`src/rtl/cargador_instrucciones.sv`:
```
// Byte-stream loader that assembles 32-bit instruction words and writes them into instruction memory.
// Optional trailing XOR checksum byte enabled by defining CARGADOR_CHECKSUM_EN.
module cargador_instrucciones #(
    parameter int          MAX_WORDS  = 64,
    parameter logic [31:0] BASE_ADDR  = 32'h0000_0000,
    parameter bit          BIG_ENDIAN = 1'b1
) (
    input  logic        clk,
    input  logic        rst,
    input  logic        start,
    input  logic [15:0] num_words,
    input  logic [7:0]  byte_in,
    input  logic        byte_valid,
    output logic        byte_ready,
    output logic        wr_en,
    output logic [31:0] wr_addr,
    output logic [31:0] wr_data,
    output logic        busy,
    output logic        done,
    output logic        cpu_hold
`ifdef CARGADOR_CHECKSUM_EN
    ,
    output logic        chk_err
`endif
);

    typedef enum logic [2:0] {
        IDLE,
        RECV,
        WRITE,
        FIN
`ifdef CARGADOR_CHECKSUM_EN
        ,
        CHK
`endif
    } state_t;

    state_t      state, state_next;
    logic [1:0]  byte_cnt;
    logic [15:0] words_left;
    logic [15:0] words_clamped;
    logic [31:0] asm_word;
    logic [1:0]  lane;
    logic        accept;
`ifdef CARGADOR_CHECKSUM_EN
    logic [7:0]  xor_acc;
`endif

    assign words_clamped = (num_words > 16'(MAX_WORDS)) ? 16'(MAX_WORDS) : num_words;
    assign lane          = BIG_ENDIAN ? (2'd3 - byte_cnt) : byte_cnt;
    assign accept        = byte_valid && byte_ready;
    assign busy          = (state != IDLE);
    assign wr_data       = asm_word;

    // NOTE: every output of this block gets a default first, so no path leaves one unassigned and no latch is inferred.
    always_comb begin
        state_next = state;
        byte_ready = 1'b0;
        wr_en      = 1'b0;
        case (state)
            IDLE: begin
                if (start) state_next = (words_clamped == 16'd0) ? FIN : RECV;
            end
            RECV: begin
                byte_ready = 1'b1;
                if (byte_valid && byte_cnt == 2'd3) state_next = WRITE;
            end
            WRITE: begin
                wr_en = 1'b1;
                // words_left decrements on this same edge, so 1 here means the last word
                if (words_left == 16'd1) begin
`ifdef CARGADOR_CHECKSUM_EN
                    state_next = CHK;
`else
                    state_next = FIN;
`endif
                end else begin
                    state_next = RECV;
                end
            end
`ifdef CARGADOR_CHECKSUM_EN
            CHK: begin
                byte_ready = 1'b1;
                if (byte_valid) state_next = FIN;
            end
`endif
            FIN:     state_next = IDLE;
            default: state_next = IDLE;
        endcase
    end

    // NOTE: state is updated only with non-blocking assignments so every register samples pre-edge values.
    always_ff @(posedge clk or posedge rst) begin
        if (rst) begin
            state      <= IDLE;
            byte_cnt   <= 2'd0;
            words_left <= 16'd0;
            asm_word   <= 32'd0;
            wr_addr    <= BASE_ADDR;
            done       <= 1'b0;
            cpu_hold   <= 1'b1;
`ifdef CARGADOR_CHECKSUM_EN
            xor_acc    <= 8'd0;
            chk_err    <= 1'b0;
`endif
        end else begin
            state <= state_next;
            done  <= (state == FIN);
            case (state)
                IDLE: begin
                    if (start) begin
                        words_left <= words_clamped;
                        wr_addr    <= BASE_ADDR;
                        byte_cnt   <= 2'd0;
                        cpu_hold   <= 1'b1;
`ifdef CARGADOR_CHECKSUM_EN
                        xor_acc    <= 8'd0;
                        chk_err    <= 1'b0;
`endif
                    end
                end
                RECV: begin
                    if (accept) begin
                        asm_word[{lane, 3'b000} +: 8] <= byte_in;
                        byte_cnt                      <= byte_cnt + 2'd1;
`ifdef CARGADOR_CHECKSUM_EN
                        xor_acc                       <= xor_acc ^ byte_in;
`endif
                    end
                end
                WRITE: begin
                    wr_addr    <= wr_addr + 32'd4;
                    words_left <= words_left - 16'd1;
                    byte_cnt   <= 2'd0;
                end
`ifdef CARGADOR_CHECKSUM_EN
                CHK: begin
                    if (accept) chk_err <= (byte_in != xor_acc);
                end
                FIN:     cpu_hold <= chk_err;
`else
                FIN:     cpu_hold <= 1'b0;
`endif
                default: ;
            endcase
        end
    end

endmodule

```
`config.mk`:
```
export PLATFORM = ihp-sg13g2
export DESIGN_NAME = cargador_instrucciones
export DESIGN_NICKNAME = d
export VERILOG_FILES = /design/src/rtl/cargador_instrucciones.sv
export SDC_FILE = /design/constraint.sdc
export NUM_CORES = 1
export LEC_CHECK = 0
export ABC_AREA = 1
export BUFFER_PORTS_ARGS = -buffer_cell sg13g2_buf_2
export CAP_MARGIN = 20
export CORE_AREA = 20 20 161 129
export DETAILED_ROUTE_END_ITERATION = 7
export DIE_AREA = 0 0 181 149
export GPL_TIMING_DRIVEN = 0
export PLACE_DENSITY = 0.75
export SLEW_MARGIN = 20
export SYNTH_ARGS = -nofsm -noshare
export SYNTH_HDL_FRONTEND = slang
export SYNTH_SLANG_ARGS = --single-unit
```
`constraint.sdc`:
```
create_clock -name clk -period 1.81 [get_ports clk]
set_clock_uncertainty 0.15 [all_clocks]
set_input_delay 0.0905 -clock clk [delete_from_list [all_inputs] [get_ports clk]]
set_output_delay 0.0905 -clock clk [all_outputs]
set_load 0.005 [all_outputs]
```
==> results_dict.tcl, run 1 <==
set metrics [dict create \
    synth_comb_area_leader "simple AND/OR/NAND/NOR gates" \
    p_int_mw 5.32 \
    totalWireLength_microns 22700 \
    cts_root_buf "buf_8" \
    cts_buffers 17 \
    required_ns 1.83 \
    place_area_sq_mm 0.00826 \
    drt_pass1_iterations 4 \
    crit_chain "nand2_2, nor2_2, nand2_2, buf_4, buf_8, nor4_2, nand2_2, nor2_2, nand2_2, nor3_2, nand2_1, nor2_2, nand3_1, nor2_2, nand4_1, nand2_1, nand3_1, o21ai_1" \
    ys_ff_latch 84 \
    dieArea_sq_mm 0.0270 \
    max_clock_freq_mhz 477 \
    synth_compound_area_share_pct 13.2 \
    worst_ep_arrival_time_ns 2.11 \
    htreeDepth 4 \
    cp_max_fo 2 \
    tap_cells 0 \
    netlist_instances 462 \
    nets 795 \
    grt_pass1_wl_microns 35700 \
    cp-start-kind "flop" \
    synth_top_cell_area_share_pct 57.3 \
    path_class "reg -> reg" \
    holdPathEnd "wr_data[31]$_DFFE_PP0P_" \
    pin_count 97 \
    drt-initial-drc-count 543 \
    cp-startpoint "wr_addr[6]$_DFFE_PP0P_" \
    hold_class "reg -> reg" \
    syn2layout_area_growth_pct 51.0 \
    fp.dieH_microns 149 \
    cts.sinks 84 \
    synth_area_sq_mm 0.00718 \
    cts_tree "built" \
    tightest_slew_ns 0.292 \
    total_power_mw 7.21 \
    grt_max_degree 17 \
    cp_slowest_cell "dfrbpq_2" \
    timing.final.crit_period_ns 2.10 \
    dp_hpwl_microns 12400 \
    drv_cap 0 \
    diodes 0 \
    gr-usage-all-layers_pct 11.8 \
    num_rows 28 \
    clockPowerShare_pct 27.9 \
    p_comb_share_pct 24.8 \
    synthMuxAreaShare_pct 0 \
    grt_pass1_vias 5042 \
    synth_xor_area_share_pct 0.606 \
    yosysSeqAreaShare_pct 57.3 \
    crit_path_end_kind "flop" \
    ff2ff_setup_slack_ns -0.29 \
    vias 4832 \
    switching_share_pct 26.2 \
    clkLatencyLatePin_ns 0.30 \
    grt.overflow.total 0 \
    synth_area_leaders "dfrbpq_1 57%, o21ai_1 7.3%, nand2_1 6.8%" \
    setup_viol 15 \
    power_frac_seq_pct 47.3 \
    fin_ws_ns -0.288 \
    synth_area_leader_cell "dfrbpq_1" \
    port_buffers 94 \
    start_util_pct 48.3 \
    r2r-start "wr_addr[6]$_DFFE_PP0P_" \
    violations "max-fanout violations, negative setup slack" \
    r2r.worst_path.cells 18 \
    wl_per_cell_microns 29.1 \
    fp.dieW_microns 181 \
    antenna_found_initial 0 \
    reg2reg_to "wr_addr[25]$_DFFE_PP0P_" \
    viasPerCell 6.19 \
    instances_no_fill 780 \
    final_util_pct 72.9 \
    clk_pin_slew_ns 0.03 \
    power_density_mw_per_mm2 665 \
    status "finished, violations left" \
    clockBufferDepth 2 \
    peakVddDrop_mv 13.6 \
    synth_ff_type "dfrbpq_1" \
    slew_headroom_pct 88.3 \
    synth_most_common_cell "dfrbpq_1" \
    synthTopCellsByCount "84 x dfrbpq_1, 67 x nand2_1, 65 x inv_1, 58 x o21ai_1, 57 x nor2_1" \
    slew_viol_final 0 \
    place.gp.congestion 0.546 \
    avgSynthCellArea_sq_um 15.5 \
    dp_cells 583 \
    rsz0062_at_grt "yes" \
    power_switching_mw 1.89 \
    cp_slowest_stage_delay_ns 0.20 \
    finalHoldViolCount 0 \
    fin_area_sq_mm 0.0109 \
    finalCritPeriodShare_pct 116 \
    synth.distinct_cells 25 \
    p_leak_nw 346 \
    min_path_cells 2 \
    min_from "wr_data[31]$_DFFE_PP0P_" \
    yosys.area_share.simple_pct 22.1 \
    yosys_warnings 1 \
    drive_gt1_share_pct 27.3 \
    ant_nets 0 \
    drc 0 \
    hold-worst-slack_ns 0.136 \
    core_area_sq_mm 0.0149 \
    drv_fanout 1 \
]
-- cells by family (layout without fill, tap and decap cells) --
| kind of cell | after synthesis | count (layout) |
|---|---|---|
| AOI/OAI and AO/OA | 102 | 102 |
| xor gates and xnor gates | 3 | 3 |
| buffers and inverters | 80 | 397 |
| DFF | 84 | 84 |
| other | 1 | 2 |
| and+or+nand+nor | 192 | 192 |
-- cell type report --
| class | instances | area [sq um] |
|---|---|---|
| plain buffers | 15 | 125 |
| flip-flops and latches | 84 | 4130 |
| fillers | 621 | 4040 |
| repair buffers | 285 | 2560 |
| clock buffers | 20 | 771 |
| clock inverters | 12 | 65.3 |
| tie cells | 2 | 14.5 |
| multi-input cells | 297 | 2790 |
| inverters | 65 | 390 |
-- placed cells by master (no fill, tap or decap), types with 15 or more instances in the layout --
cell type,count
nand3_1,19
dfrbpq_1,76
buf_1,166
nor2_2,23
inv_1,61
dlygate4sd3_1,23
o21ai_1,58
nand2_1,57
nor2_1,38
nand2_2,15
a21oi_1,31
buf_16,16
buf_2,105
-- per-layer routing --
| layer | up-vias | GRT usage (%) | share of wire, % | wire (microns) |
|---|---|---|---|---|
| Metal5 | - | 0 | 0.15 | 34 |
| Metal3 | 367 | 15.7 | 38 | 8640 |
| Metal2 | 2247 | 30.9 | 50 | 11300 |
| Metal4 | 9 | 2.97 | 12 | 2660 |
| Metal1 | 2209 | - | - | - |
-- per-stage QoR --
stage / worst slack [ns] / setup TNS, ns
finish: -0.288 / -2.64
global route: -0.392 / -4.56
CTS: -0.189 / -2.27
detailed placement: -0.470 / -3.91
global placement: -0.402 / -2.82
floorplan: -0.115 / -0.430
-- worst max-delay path, delay by kind of cell, from the launching register on --
family	cells	cell delay [ns]
AND/OR/NAND/NOR	15	1.41
flip-flops	1	0.20
buffers and inverters	2	0.16
AO/OA/AOI/OAI	1	0.06
-- sequential cells by signal (all words and copies together) (netlist names) --
name / count
byte_cnt: 2
wr_data: 32
cpu_hold: 1
done: 1
wr_addr: 30
words_left: 16
state: 2
-- repair_timing --
item | CTS | global route
resized for setup | 33 | 52
endpoints found under the setup margin | 15 | 57
setup buffers | 194 | 31
gates cloned | 0 | 0
endpoints found under the hold margin | 41 | 0
hold buffers | 23 | 0
pin swaps | 31 | 42
-- worst max-delay path by stage --
stage	to	depth (start not counted)
final	wr_addr[25]$_DFFE_PP0P_	18
after global routing	wr_addr[31]$_DFFE_PP0P_	15
after CTS	wr_addr[8]$_DFFE_PP0P_	26
after detailed placement	wr_addr[31]$_DFFE_PP0P_	14
after global placement	wr_addr[31]$_DFFE_PP0P_	14
after floorplan	wr_addr[31]$_DFFE_PP0P_	14
-- power groups by stage --
stage                     Combinational (mW)  Clock (mW)  Sequential, mW
after floorplan                        0.593           0            3.38
after global placement                  1.13           0            3.39
after detailed placement                1.24           0            3.40
after CTS                               1.65        2.00            3.38
after global routing                    1.96        2.08            3.44
final                                   1.79        2.01            3.41
Power figures use the tool's default switching activity.
==> run 2, diff against run 1 <==
MAX_ROUTING_LAYER = Metal4   (was default)
RECOVER_POWER = 50   (was default)
==> results_dict.tcl, run 2 (synthesis results as in run 1) <==
set metrics [dict create \
    status "finished, violations left" \
    violations "max-fanout violations, negative setup slack" \
    required_ns 1.84 \
    power_switching_mw 1.92 \
    cts.sinks 84 \
    num_rows 28 \
    drv_fanout 1 \
    dieArea_sq_mm 0.0270 \
    largest_reg_flops 32 \
    power_frac_seq_pct 47.4 \
    cp_max_fo 4 \
    timing.final.crit_period_ns 2.08 \
    p_int_mw 5.27 \
    drt-initial-drc-count 444 \
    max_clock_freq_mhz 481 \
    antenna_found_initial 0 \
    start_util_pct 48.3 \
    final_util_pct 72.9 \
    diodes 0 \
    fp.dieH_microns 149 \
    cp_slowest_cell "dfrbpq_2" \
    peakVddDrop_mv 8.75 \
    grt_max_degree 17 \
    total_power_mw 7.19 \
    drive_gt1_share_pct 21.5 \
    viasPerCell 6.26 \
    slew_headroom_pct 89.2 \
    tightest_slew_ns 0.270 \
    ant_nets 0 \
    finalCritPeriodShare_pct 115 \
    tap_cells 0 \
    htreeDepth 4 \
    dp_hpwl_microns 12400 \
    core_area_sq_mm 0.0149 \
    grt_pass1_wl_microns 35900 \
    dp_cells 583 \
    final_cell_mix "224 x buf_1, 76 x dfrbpq_1, 65 x buf_2" \
    instances_no_fill 795 \
    hold_class "reg -> reg" \
    vias 4978 \
    crit_family "simple AND/OR/NAND/NOR gates" \
    gr-usage-all-layers_pct 16.5 \
    drc 0 \
    clkLatencyLatePin_ns 0.30 \
    grt_pass1_vias 5058 \
    place_area_sq_mm 0.00826 \
    port_buffers 94 \
    hold-worst-slack_ns 0.134 \
    clk_pin_slew_ns 0.03 \
    drv_cap 0 \
    cp_slowest_stage_delay_ns 0.20 \
    p_comb_share_pct 24.6 \
    slew_viol_final 0 \
    place.gp.congestion 0.672 \
    dr_wl_metal3_microns 8970 \
    fp.dieW_microns 181 \
    clockBufferDepth 2 \
    pin_count 97 \
    rsz0062_at_grt "yes" \
    syn2layout_area_growth_pct 51.0 \
    totalWireLength_microns 23100 \
    path_buf_inv 6 \
    fin_ws_ns -0.270 \
    path_class "reg -> reg" \
    fin_area_sq_mm 0.0108 \
    switching_share_pct 26.7 \
    final_common_cell "buf_1" \
    cts_root_buf "buf_8" \
    clockPowerShare_pct 28.0 \
    cp_common_cell "buf_1" \
    worst_ep_arrival_time_ns 2.11 \
    finalHoldViolCount 0 \
    crit_path_end_kind "flop" \
    metal2_length_microns 11600 \
    cts_buffers 17 \
    setup_viol 19 \
    nets 810 \
    wl_per_cell_microns 29.1 \
    setup_tns_ns -3.17 \
    routed-wl-metal4_microns 2540 \
    ff2ff_setup_slack_ns -0.27 \
    place_ws_ns -0.470 \
    cts_tree "built" \
    power_density_mw_per_mm2 663 \
    grt.overflow.total 0 \
    cp-start-kind "flop" \
    p_leak_nw 342 \
    drt_pass1_iterations 5 \
    crit_chain "nand2_2, nor2_2, nand2_2, nor3_2, nand4_1, nor3_2, nand4_1, buf_2, nor3_2, nand4_1, buf_4, buf_1, buf_1, buf_1, buf_1, nand3_1, o21ai_1" \
]
==> run 2: repair_timing <==
action / CTS / global route
resized for setup: 33 / 50
hold buffers: 23 / 0
setup endpoints to repair: 15 / 59
hold endpoints to repair: 41 / 0
setup buffers: 194 / 34
pin swaps: 31 / 41
==> run 2: power groups by stage <==
| stage | logic, mW | registers (mW) | clock network, mW |
|---|---|---|---|
| 6_report | 1.77 | 3.41 | 2.02 |
| 2_1_floorplan | 0.593 | 3.38 | 0 |
| 3_5_place_dp | 1.24 | 3.40 | 0 |
| 3_3_place_gp | 1.13 | 3.39 | 0 |
| 4_1_cts | 1.65 | 3.38 | 2.00 |
| 5_1_grt | 1.93 | 3.43 | 2.08 |
==> run 2: layer usage <==
metal   up-vias  global-route usage (%)  part of all wire [%]
Metal1     2233                       -                     -
Metal2     2329                    30.9                    50
Metal3      416                    15.6                    39
Metal4        0                    3.19                    11
Metal5        -                       -                     0
==> run 2: worst reg2reg max path, delay by kind of cell (launching register included) <==
family | cells | stage delay, ns
buffers and inverters | 6 | 0.53
DFF | 1 | 0.20
and+or+nand+nor | 10 | 1.03
AOI/OAI and AO/OA | 1 | 0.05
==> run 2: final cells by class <==
cell class,count,area [sq um]
flip-flops and latches,84,4130
fillers,638,4040
multi-input cells,297,2790
repair buffers,300,2560
clock buffers,20,771
inverters,65,390
plain buffers,15,125
clock inverters,12,65.3
tie cells,2,14.5
==> run 2: final timing paths <==
path | startpoint | to | cells past startpoint
min in group asynchronous | rst | wr_data[9]$_DFFE_PP0P_ | 4
worst max-delay path | wr_addr[6]$_DFFE_PP0P_ | wr_addr[25]$_DFFE_PP0P_ | 17
max in group asynchronous | rst | wr_data[24]$_DFFE_PP0P_ | 5
worst min register to register | wr_data[31]$_DFFE_PP0P_ | wr_data[31]$_DFFE_PP0P_ | 2
worst max register to register | wr_addr[6]$_DFFE_PP0P_ | wr_addr[25]$_DFFE_PP0P_ | 17
worst min-delay path | wr_data[31]$_DFFE_PP0P_ | wr_data[31]$_DFFE_PP0P_ | 2
==> run 3, diff against run 2 <==
CORE_AREA = 20 20 160 128   (was 20 20 161 129)
CTS_BUF_LIST = sg13g2_buf_4   (was default)
DIE_AREA = 0 0 180 148   (was 0 0 181 149)
PLACE_DENSITY = 0.76   (was 0.75)
==> results_dict.tcl, run 3 (synthesis results as in run 1) <==
set metrics [dict create \
    status "finished, violations left" \
    violations "max-fanout violations, negative setup slack" \
    path_class "reg -> reg" \
    cts_buffers 17 \
    total_power_mw 5.61 \
    place_area_sq_mm 0.00827 \
    ff2ff_setup_slack_ns -0.26 \
    power_density_mw_per_mm2 581 \
    max_clock_freq_mhz 484 \
    p_leak_nw 345 \
    diodes 0 \
    instances_no_fill 708 \
    cp-startpoint "wr_addr[2]$_DFFE_PP0P_" \
    cts_root_buf "buf_4" \
    cts.sinks 84 \
    crit_chain "nand2_2, nor2_2, nand2_2, nor3_2, nand4_1, nor3_2, nand4_1, nor3_2, nand4_1, buf_4, buf_8, nor2_2, nand2_2, nor2_2, o21ai_1, nand2_1" \
    drt_pass1_iterations 4 \
    min_path_cells 6 \
    cp-start-kind "flop" \
    r2r.worst_path.cells 16 \
    slew_viol_final 0 \
    drv_cap 0 \
    final_cell_mix "118 x buf_1, 84 x buf_2, 75 x dfrbpq_1" \
    finalHoldViolCount 0 \
    htreeDepth 4 \
    pin_count 97 \
    peakVddDrop_mv 7.22 \
    drt-initial-drc-count 299 \
    slew_headroom_pct 84.0 \
    drv_fanout 1 \
    wl_per_cell_microns 26.2 \
    clockBufferDepth 2 \
    required_ns 1.83 \
    dp_cells 584 \
    grt_pass1_wl_microns 29200 \
    final_common_cell "buf_1" \
    vias 4188 \
    tap_cells 0 \
    clkLatencyLatePin_ns 0.29 \
    dieArea_sq_mm 0.0266 \
    ant_nets 0 \
    worst_ep_arrival_time_ns 2.09 \
    timing.final.crit_period_ns 2.07 \
    r2r-start "wr_addr[2]$_DFFE_PP0P_" \
    grt.overflow.total 0 \
    antenna_found_initial 0 \
    place.gp.congestion 0.635 \
    cts_tree "built" \
    path_depth 16 \
    largest_reg_flops 32 \
    core_area_sq_mm 0.0143 \
    crit_path_end_kind "flop" \
    finalCritPeriodShare_pct 114 \
    setup_viol 14 \
    syn2layout_area_growth_pct 34.4 \
    fp.dieW_microns 180 \
    place_ws_ns -0.456 \
    hold_class "in -> reg" \
    fin_ws_ns -0.256 \
    cp_slowest_cell "dfrbpq_2" \
    cp_max_fo 4 \
    viasPerCell 5.92 \
    totalWireLength_microns 18600 \
    grt_max_degree 17 \
    nets 723 \
    fin_area_sq_mm 0.00965 \
    hold-worst-slack_ns 0.0448 \
    fp.dieH_microns 148 \
    drive_gt1_share_pct 24.6 \
    start_util_pct 50.4 \
    path_buf_inv 2 \
    gr-usage-all-layers_pct 13.4 \
    rsz0062_at_grt "yes" \
    dp_hpwl_microns 12700 \
    tightest_slew_ns 0.401 \
    min_from "num_words[13]" \
    endpoint "wr_addr[29]$_DFFE_PP0P_" \
    reg2reg_to "wr_addr[29]$_DFFE_PP0P_" \
    num_rows 27 \
    crit_family "simple AND/OR/NAND/NOR gates" \
    cp_slowest_stage_delay_ns 0.20 \
    clk_pin_slew_ns 0.05 \
    grt_pass1_vias 4277 \
    drc 0 \
    port_buffers 94 \
]
==> run 3: cell count changes in the layout (fill, tap and decap cells not counted), sizes merged <==
cell  before  now
buf      312  222
inv       77   80
==> run 3: area by class of cell <==
class | instances | area [sq um]
Clock inverter | 15 | 81.6
Buffer | 15 | 125
Clock buffer | 17 | 247
Tie cell | 2 | 14.5
Fill cell | 704 | 4600
Multi-Input combinational cell | 297 | 2740
Sequential cell | 84 | 4130
Timing Repair Buffer | 213 | 1930
Inverter | 65 | 379
==> run 3: worst reg2reg max path, delay by kind of cell (launching register included) <==
kind / cells / stage delay [ns]
AO/OA/AOI/OAI: 1 / 0.07
AND/OR/NAND/NOR: 13 / 1.32
buffers and inverters: 2 / 0.19
flip-flops: 1 / 0.20
==> run 3: metal layers <==
metal   wire (microns)  up-vias  share of wire (%)  global-route usage [%]
Metal5               0        -                  0                       -
Metal4             818        0                4.4                   0.380
Metal3            7700      139                 41                    13.8
Metal2           10000     1987                 54                    25.7
Metal1               -     2062                  -                       -
==> run 3: worst min-delay path by stage <==
stage / slack, ns / endpoint
floorplan: 0.05 / words_left[3]$_DFFE_PP0P_
global placement: 0.13 / wr_data[29]$_DFFE_PP0P_
detailed placement: 0.13 / words_left[3]$_DFFE_PP0P_
CTS: 0.02 / words_left[3]$_DFFE_PP0P_
global route: 0.04 / words_left[6]$_DFFE_PP0P_
finish: 0.04 / words_left[3]$_DFFE_PP0P_
==> run 3: per-stage QoR <==
stage	setup TNS [ns]	util, %
after floorplan	-0.430	-
after global placement	-2.76	56.7
after detailed placement	-3.83	58.0
after CTS	-2.72	67.8
after global routing	-4.71	67.7
final	-2.39	67.7
==> run 3: report_power, final <==
part / internal [mW] / switching [mW] / total (mW)
Sequential: 3.18 / 0.188 / 3.37
Combinational: 0.571 / 0.838 / 1.41
Clock: 0.368 / 0.461 / 0.830
==> run 3: what timing repair did <==
item | 4_1_cts | 5_1_grt
hold buffers | 23 | 0
setup buffers | 110 | 26
pin swaps | 22 | 32
resized for setup | 25 | 39
setup endpoints to repair | 14 | 43
endpoints found under the hold margin | 42 | 0
